**config.mk**
```make
export PLATFORM = ihp-sg13g2
export DESIGN_NAME = riscv_regfile_rp2w1
export DESIGN_NICKNAME = d
export VERILOG_FILES = /design/src/rtl/riscv_rf_pkg.sv /design/src/rtl/riscv_rf_scoreboard.sv /design/src/rtl/riscv_regfile_rp2w1.sv
export SDC_FILE = /design/constraint.sdc
export NUM_CORES = 1
export LEC_CHECK = 0
export BUFFER_PORTS_ARGS = -buffer_cell sg13g2_buf_4
export CAP_MARGIN = 20
export CORE_ASPECT_RATIO = 0.6
export CORE_MARGIN = 20
export CORE_UTILIZATION = 43
export DETAILED_ROUTE_END_ITERATION = 8
export PLACE_DENSITY = 0.71
export SYNTH_ARGS = -nofsm -noshare
export SYNTH_HDL_FRONTEND = slang
export SYNTH_HIERARCHICAL = 1
export SYNTH_SLANG_ARGS = --single-unit
```
**constraint.sdc**
```tcl
create_clock -name clk -period 2.2 [get_ports clk]
set_clock_uncertainty 0.1 [all_clocks]
set_input_delay 0.33 -clock clk [delete_from_list [all_inputs] [get_ports clk]]
set_output_delay 0.33 -clock clk [all_outputs]
set_load 0.02 [all_outputs]
```
**src/rtl/riscv_rf_pkg.sv**
```systemverilog
`default_nettype none
// ============================================================================
//  Module      : riscv_rf_pkg
//  Description : Shared constants and types for the integer register file.
//  Revision    : 1.0 - initial release
// ============================================================================
package riscv_rf_pkg;

    localparam int XLEN   = 32;
    localparam int NREG   = 32;
    localparam int REG_AW = $clog2(NREG);

    typedef logic [REG_AW-1:0] reg_addr_t;
    typedef logic [XLEN-1:0]   xlen_t;

    localparam reg_addr_t ZERO_REG = '0;

endpackage
`default_nettype wire

```
**src/rtl/riscv_rf_scoreboard.sv**
```systemverilog
`default_nettype none
// ============================================================================
//  Module      : riscv_rf_scoreboard
//  Description : Per-register pending-write bits with hazard lookups that
//                mask a write retiring in the same cycle.
//  Revision    : 1.0 - initial release
// ============================================================================
module riscv_rf_scoreboard #(
    parameter int NREG = 32,
    parameter int AW   = 5
) (
    input  logic          clk,
    input  logic          rst,
    input  logic          set_valid,
    input  logic [AW-1:0] set_addr,
    input  logic          clr_valid,
    input  logic [AW-1:0] clr_addr,
    input  logic [AW-1:0] rs1_addr,
    input  logic [AW-1:0] rs2_addr,
    output logic          rs1_busy,
    output logic          rs2_busy
);
    import riscv_rf_pkg::*;

    logic [NREG-1:0] r_busy;
    logic [NREG-1:0] w_busy_nxt;
    logic            w_clr_live;

    assign w_clr_live = clr_valid && (clr_addr != AW'(ZERO_REG));

    // Set beats clear on the same address: a newer writer is already in flight.
    always_comb begin
        w_busy_nxt = r_busy;
        for (int i = 1; i < NREG; i++) begin
            if (set_valid && (set_addr == AW'(i)))
                w_busy_nxt[i] = 1'b1;
            else if (w_clr_live && (clr_addr == AW'(i)))
                w_busy_nxt[i] = 1'b0;
        end
        w_busy_nxt[0] = 1'b0;
    end

    always_ff @(posedge clk or posedge rst) begin
        if (rst)
            r_busy <= '0;
        else
            r_busy <= w_busy_nxt;
    end

    assign rs1_busy = r_busy[rs1_addr] && !(w_clr_live && (clr_addr == rs1_addr));
    assign rs2_busy = r_busy[rs2_addr] && !(w_clr_live && (clr_addr == rs2_addr));

endmodule
`default_nettype wire

```
**src/rtl/riscv_regfile_rp2w1.sv**
```systemverilog
`default_nettype none
// ============================================================================
//  Module      : riscv_regfile_rp2w1
//  Description : 2-read / 1-write integer register file with write-through
//                bypass and pending-write scoreboard. Optional per-entry
//                parity when RF_PARITY_EN is defined.
//  Revision    : 1.0 - initial release
// ============================================================================
module riscv_regfile_rp2w1 #(
    parameter int XLEN = 32,
    parameter int NREG = 32,
    parameter int AW   = 5
) (
    input  logic            clk,
    input  logic            rst,
    input  logic [AW-1:0]   rf_rs1_addr,
    input  logic [AW-1:0]   rf_rs2_addr,
    output logic [XLEN-1:0] rf_rs1_data,
    output logic [XLEN-1:0] rf_rs2_data,
    input  logic            wb_we,
    input  logic [AW-1:0]   wb_rd_addr,
    input  logic [XLEN-1:0] wb_rd_data,
    input  logic            sb_set_valid,
    input  logic [AW-1:0]   sb_set_addr,
    input  logic [AW-1:0]   sb_rs1_addr,
    input  logic [AW-1:0]   sb_rs2_addr,
    output logic            sb_rs1_busy,
    output logic            sb_rs2_busy,
    output logic            rf_parity_err
);
    import riscv_rf_pkg::*;

    logic [XLEN-1:0] r_mem [NREG];
    logic            w_wr_en;
    logic            w_rs1_zero;
    logic            w_rs2_zero;
    logic            w_rs1_byp;
    logic            w_rs2_byp;

    assign w_wr_en    = wb_we && (wb_rd_addr != AW'(ZERO_REG));
    assign w_rs1_zero = (rf_rs1_addr == AW'(ZERO_REG));
    assign w_rs2_zero = (rf_rs2_addr == AW'(ZERO_REG));
    assign w_rs1_byp  = w_wr_en && (wb_rd_addr == rf_rs1_addr);
    assign w_rs2_byp  = w_wr_en && (wb_rd_addr == rf_rs2_addr);

    // Data path storage is intentionally left unreset.
    always_ff @(posedge clk) begin
        if (w_wr_en)
            r_mem[wb_rd_addr] <= wb_rd_data;
    end

    always_comb begin
        rf_rs1_data = r_mem[rf_rs1_addr];
        if (w_rs1_zero)
            rf_rs1_data = '0;
        else if (w_rs1_byp)
            rf_rs1_data = wb_rd_data;

        rf_rs2_data = r_mem[rf_rs2_addr];
        if (w_rs2_zero)
            rf_rs2_data = '0;
        else if (w_rs2_byp)
            rf_rs2_data = wb_rd_data;
    end

    riscv_rf_scoreboard #(
        .NREG (NREG),
        .AW   (AW)
    ) u_scoreboard (
        .clk       (clk),
        .rst       (rst),
        .set_valid (sb_set_valid),
        .set_addr  (sb_set_addr),
        .clr_valid (wb_we),
        .clr_addr  (wb_rd_addr),
        .rs1_addr  (sb_rs1_addr),
        .rs2_addr  (sb_rs2_addr),
        .rs1_busy  (sb_rs1_busy),
        .rs2_busy  (sb_rs2_busy)
    );

`ifdef RF_PARITY_EN
    logic r_par [NREG];
    logic r_parity_err;
    logic w_rs1_perr;
    logic w_rs2_perr;

    always_ff @(posedge clk) begin
        if (w_wr_en)
            r_par[wb_rd_addr] <= ^wb_rd_data;
    end

    // Only array reads are checked; bypassed and x0 values never touch storage.
    assign w_rs1_perr = !w_rs1_zero && !w_rs1_byp &&
                        ((^r_mem[rf_rs1_addr]) != r_par[rf_rs1_addr]);
    assign w_rs2_perr = !w_rs2_zero && !w_rs2_byp &&
                        ((^r_mem[rf_rs2_addr]) != r_par[rf_rs2_addr]);

    always_ff @(posedge clk or posedge rst) begin
        if (rst)
            r_parity_err <= 1'b0;
        else if (w_rs1_perr || w_rs2_perr)
            r_parity_err <= 1'b1;
    end

    assign rf_parity_err = r_parity_err;
`else
    assign rf_parity_err = 1'b0;
`endif

endmodule
`default_nettype wire

```
==> metrics.txt, run 1 <==
share of cells above drive strength 1=about 16%; Comb pwr share=about 14%; vias per cell=slightly below 7; Worst Setup End Kind=output port; DRT Pass-1 Iters=5; compound-gate portion of the synthesized area=under 10%; Final period util=100%; P_int=0.0465 W; prevailing post-synth register cell=dfrbpq_1; RSZ-0062 raised after global routing=true; yosys warns=5; Worst slew margin=about four fifths; Post-Syn Area=around 110,000 um^2; Core ar.=241,000 um^2; port buffer count=between 100 and 150; post-synth top area share=47.5%; Worst setup SP type=input pin; Clock transition at path regs=0.02 ns; Crit Path Class=input pin to output port; Synth cell types=41; Yosys top cell by area=dfrbpq_1; Die ar.=around 290,000 um^2; first-pass GRT wire length=between 300,000 and 400,000 um; routability cong.=approximately 0.52; worst skew pair latency=about 0.42 ns; die width=just under 700 um; TritonCTS Buffers=around 180; clock group share of total power=around 31%; root buffer cell=buf_16; status=finished, violations left; starting density of the core=between 40% and 50%; Top Ports=133; hold crit path type=input pin to async pin; failing checks=fanout limit, setup timing; row cnt=100; Req. time, crit path=1.77 ns; fin nets=between 6k and 7k; switching part of the total=19.7%; vias in the first global route=between 40k and 50k; Area Growth Syn to Fin=20.8%; DR WL Metal3=~150,000 um; simple-gate share of the synthesized area=approximately 5.5%; Sequential Power Share=between 50% and 60%; setup ws final=-0.00217 ns; placed cell area=around 120,000 um^2; Seq/Total Area, Yosys=~48%; WHS=around 0.15 ns; Tot GR Track Use=around an eighth; Detailed Place HPWL=216,000 um; Tapcell Cnt=0; top post-synthesis cells by area=dfrbpq_1 48%, mux2_1 19%, mux4_1 17%, buf_8 3.7%, o21ai_1 2.2%; Max-cap violations=0; synthesized instance count=~4.2k; wl on Metal2=approximately 120,000 um; worst-path maximum fanout=8; CTS tree=done; synthesis-stage register bit count=between 1k and 1.5k; post-route insts no fill=roughly 6.0k; Antenna Cells=0; Final Hold Vio Count=0; reg2reg path depth=2; final instance area=approximately 130,000 um^2; Peak Freq=about 450 MHz; Pwr Density=roughly 450 nW/um^2; mux cell area share after synthesis=about a third; Net Switching=0.0114 W; Metal4 wire len=approximately 10,000 um; worst vdd ir=between 15 and 20 mV; die height=around 420 um; Synth top cells by count=1,075 x mux2_1, 1,023 x dfrbpq_1, 457 x mux4_1; detailed-route DRC error count=0; largest family of logic cells by synthesized area=multiplexers; Initial DRC Count=about 3.1k; largest net degree at the start of global routing=17; most common cell in the netlist=mux2_1; xor and xnor area share after synthesis=less than 1%; Detail Route Antenna Nets=0; post-DR wirelength/cell=between 40 and 50 um; average cell area after synthesis=25.2 um^2; clk buf depth=4; max-fanout violation count=1; leakage power=~8200 nW; total power=0.0579 W; final setup fails=1; GRT overflow=0; slew of the pin with the lowest slew margin=just under 0.5 ns; Final Slew Violations=0; final WL=283,000 um; Arrival @ worst endpoint=1.77 ns; Cells after DPL=between 5k and 6k; initial antenna violation count=0; Tmin final=about 2.2 ns; Vias=41.0k; H-tree levels=5; Num Clock Sinks=approximately 1.0k
==> layout make-up <==
| cell class | instances | area [um^2] |
|---|---|---|
| Tie cell | 993 | 7210 |
| Multi-Input combinational cell | 2638 | 47700 |
| Fill cell | 12200 | 114000 |
| Inverter | 39 | 247 |
| Clock buffer | 177 | 8030 |
| Timing Repair Buffer | 1081 | 14100 |
| Sequential cell | 1023 | 50200 |
| Clock inverter | 1 | 5.44 |
==> flip-flops by register name, indices dropped and copies added (netlist names) <==
| register | count |
|---|---|
| r_mem | 992 |
| u_scoreboard/r_busy | 31 |
==> layer usage <==
metal   up-vias  track usage, %  part of all wire (%)
Metal5        -           0.138                  0.48
Metal4       77           0.393                   3.7
Metal3     1437            23.2                    52
Metal2    20000            25.5                    44
Metal1    19500               -                     -
==> power groups by stage <==
stage               Combinational (W)  Clock (W)  Sequential (W)
finish                        0.00806     0.0179          0.0320
global route                  0.00855     0.0185          0.0322
CTS                           0.00784     0.0178          0.0319
detailed placement            0.00768          0          0.0320
global placement              0.00758          0          0.0319
floorplan                     0.00586          0          0.0312
==> cell families after synthesis <==
| kind of cell | Yosys count |
|---|---|
| other cells | 2 |
| buf+inv | 524 |
| mux | 1533 |
| simple gates | 656 |
| xor+xnor | 19 |
| compound gates | 430 |
| flops | 1023 |
==> placed cells by master (no fill, tap or decap), types with 46 or more instances in the layout <==
cell,Yosys,final
a221oi_1,79,79
a22oi_1,46,46
buf_1,132,406
buf_16,12,209
buf_2,71,215
buf_4,103,241
buf_8,167,161
dfrbpq_1,1023,993
mux2_1,1075,1074
mux4_1,457,457
nand2_1,145,140
nand2b_1,93,92
nor2_1,161,158
nor2b_1,51,49
o21ai_1,254,254
tiehi,1,992
==> per-stage QoR <==
| stage | util [%] | setup WS, ns | setup TNS, ns |
|---|---|---|---|
| finish | 52.8 | -0.00217 | -0.00217 |
| global placement | 48.5 | -0.289 | -2.68 |
| floorplan | - | 0.466 | 0 |
| CTS | 52.3 | -0.0499 | -0.0896 |
| detailed placement | 48.5 | -0.561 | -14.63 |
| global route | 52.8 | -0.102 | -0.260 |
==> repair_timing <==
action / 4_1_cts / 5_1_grt
setup buffers: 11 / 39
gates resized for setup: 75 / 109
pin swaps: 27 / 45
endpoints found under the setup margin: 50 / 56
endpoints found under the hold margin: 76 / 1
hold buffers: 25 / 1
==> final timing paths <==
| path | start | end | slack [ns] |
|---|---|---|---|
| min in group clk | sb_set_addr[4] | u_scoreboard/r_busy[12] | 0.15 |
| worst min register to register | r_mem[4][8] | r_mem[4][8] | 0.19 |
| worst max register to register | r_mem[5][29] | r_mem[5][29] | 1.58 |
| worst max-delay path | rf_rs1_addr[0] | rf_rs1_data[29] | -0.002 |
| max in group asynchronous | rst | u_scoreboard/r_busy[27] | 1.29 |
| worst min-delay path | rst | u_scoreboard/r_busy[9] | 0.15 |
==> worst max-delay path: stages <==
cell and delay [ns]:
buf_16 0.07, buf_16 0.08, buf_8 0.07, buf_16 0.07
mux2_1 0.17, a221oi_1 0.29, nor3_2 0.09, a221oi_1 0.15
buf_2 0.14, a221oi_1 0.07, buf_2 0.13, buf_8 0.09
Note: power is estimated with default switching activity, not from simulation.
==> run 2, diff against run 1 <==
Settings changed: HOLD_SLACK_MARGIN set to 0.06, PLACE_DENSITY 0.71 to not set, PLACE_DENSITY_LB_ADDON set to 0.12.
==> metrics.txt, run 2 (synthesis results as in run 1) <==
vias in the first global route=42.7k (+0.48%); row cnt=100 (unchanged); Antenna Cells=0 (unchanged); clk buf depth=4 (unchanged); Tmin final=2.24 ns (+0.0397 ns); reg2reg path depth=3 (+1); vias per cell=6.70 (-2.9%); worst-path maximum fanout=8 (unchanged); hold crit path type=input pin to flop; routability cong.=0.492 (-5.8%); first-pass GRT wire length=407,000 um (+4.3%); Tot GR Track Use=13.0% (+0.75 points); slew of the pin with the lowest slew margin=0.520 ns (+0.0269 ns); Die ar.=288,000 um^2 (unchanged); most common cell after layout, fill and taps aside=mux2_1; Detail Route Antenna Nets=0 (unchanged); Detailed Place HPWL=229,000 um (+5.7%); Core ar.=241,000 um^2 (unchanged); Crit Path Class=input pin to output port; fin nets=6,033 (+0.23%); share of cells above drive strength 1=16.6% (+0.89 points); Area Growth Syn to Fin=22.3%; largest reg by FF count=r_mem; Vias=40.0k (-2.6%); worst vdd ir=9.99 mV (-49%); Final Slew Violations=0 (unchanged); RSZ-0062 raised after global routing=true; Clock transition at path regs=0.03 ns (about the same); Num Clock Sinks=1,023 (unchanged); Metal4 Resource Use GR=0.174% (-0.22 points); GRT busiest layer=Metal2; Worst Setup End Kind=output port; Final period util=102% (+1.8 points); DRT Pass-1 Iters=5 (unchanged); leakage power=8080 nW (-1.4%); starting density of the core=43.7% (unchanged); port buffer count=131 (unchanged); fin util=53.4% (+0.63 points); setup ws final=-0.0419 ns (-0.0397 ns); Peak Freq=446 MHz (-1.8%); CTS tree=done; largest net degree at the start of global routing=17 (unchanged); status=finished, violations left; root buffer cell=buf_16; detailed-route DRC error count=0 (unchanged); Worst slew margin=79.3% (-1.1 points); die height=424 um (unchanged); Arrival @ worst endpoint=1.81 ns (+0.04 ns); final setup fails=1 (unchanged); initial antenna violation count=3 (+3); die width=679 um (unchanged); Worst setup SP type=input pin; Cells on Worst Hold Path=3; Req. time, crit path=1.77 ns (about the same); post-DR wirelength/cell=49.8 um (+4.9%); commonest non-fill, non-tap cells in the layout=1,072 x mux2_1, 1,005 x dfrbpq_1, 992 x tiehi, 457 x mux4_1, 362 x buf_1; Largest regs=r_mem: 992 flops, u_scoreboard/r_busy: 31 flops; Initial DRC Count=2,106 (-32%); Global Route Metal2 Usage=27.2% (+1.8 points); Top Ports=133 (unchanged); TritonCTS Buffers=177 (unchanged); GRT overflow=0 (unchanged); Max-cap violations=0 (unchanged); max-fanout violation count=1 (unchanged); final WL=297,000 um (+5.1%); max reg flops=992 (unchanged); Metal3 usage in global routing=24.8% (+1.6 points); Tapcell Cnt=0 (unchanged); Final Hold Vio Count=0 (unchanged); failing checks=fanout limit, setup timing; total power=0.0581 W (+0.22%); Pwr Density=450 nW/um^2 (-0.95%); worst skew pair latency=0.42 ns (about the same); H-tree levels=5 (unchanged)
## run 2: stage by stage
stage / setup slack, ns / TNS, ns / hold WS, ns / instance area [um^2] / std cells
3_3_place_gp: -0.328 / -2.61 / 0.184 / 118000 / 5703
6_report: -0.0419 / -0.0419 / 0.187 / 129000 / 5966
4_1_cts: -0.113 / -0.164 / 0.0622 / 128000 / 5931
3_5_place_dp: -0.342 / -2.34 / 0.185 / 118000 / 5703
5_1_grt: -0.156 / -0.912 / 0.0606 / 129000 / 5966
2_1_floorplan: 0.466 / 0 / 0.172 / 113000 / 5178
## run 2: worst max-delay path, stage by stage
cell and delay (ns):
buf_16 0.07, buf_16 0.08, buf_16 0.08, buf_16 0.07
mux4_1 0.20, nor2_2 0.04, nor3_2 0.10, a221oi_1 0.08
a221oi_1 0.47, buf_2 0.20, buf_8 0.08
## run 2: timing repair
item	CTS	global route
hold buffers	39	0
hold endpoints to repair	166	0
pin swaps	19	52
setup buffers	14	37
gates resized for setup	64	127
endpoints found under the setup margin	42	54
## run 2: final cells by class
cell class	count	area, um^2
clock buffer	177	8030
clock inverter	1	5.44
fill	12500	113000
inverter	39	252
multi-input combinational	2638	47800
sequential	1023	50100
tie	993	7210
timing repair buffer	1095	15500
## run 2: worst paths after layout
check | endpoint | slack [ns] | startpoint
max | rf_rs1_data[12] | -0.04 | rf_rs1_addr[2]
min | r_mem[3][29] | 0.19 | wb_rd_data[29]
max reg2reg | u_scoreboard/r_busy[6] | 1.24 | u_scoreboard/r_busy[6]
min reg2reg | r_mem[4][4] | 0.19 | r_mem[4][4]
max in group asynchronous | u_scoreboard/r_busy[21] | 0.91 | rst
min in group asynchronous | u_scoreboard/r_busy[10] | 0.53 | rst
## run 2: report_power, final
group / switching (W) / internal, W
clock: 0.00620 / 0.0117
combinational: 0.00326 / 0.00494
sequential: 0.00199 / 0.0299
total: 0.0115 / 0.0466
## run 2: per-layer routing
| metal | share of wire (%) | up-vias | wire (um) |
|---|---|---|---|
| Metal1 | - | 19600 | - |
| Metal2 | 46 | 19600 | 136000 |
| Metal3 | 52 | 774 | 155000 |
| Metal4 | 1.9 | 29 | 5650 |
| Metal5 | 0.11 | - | 321 |
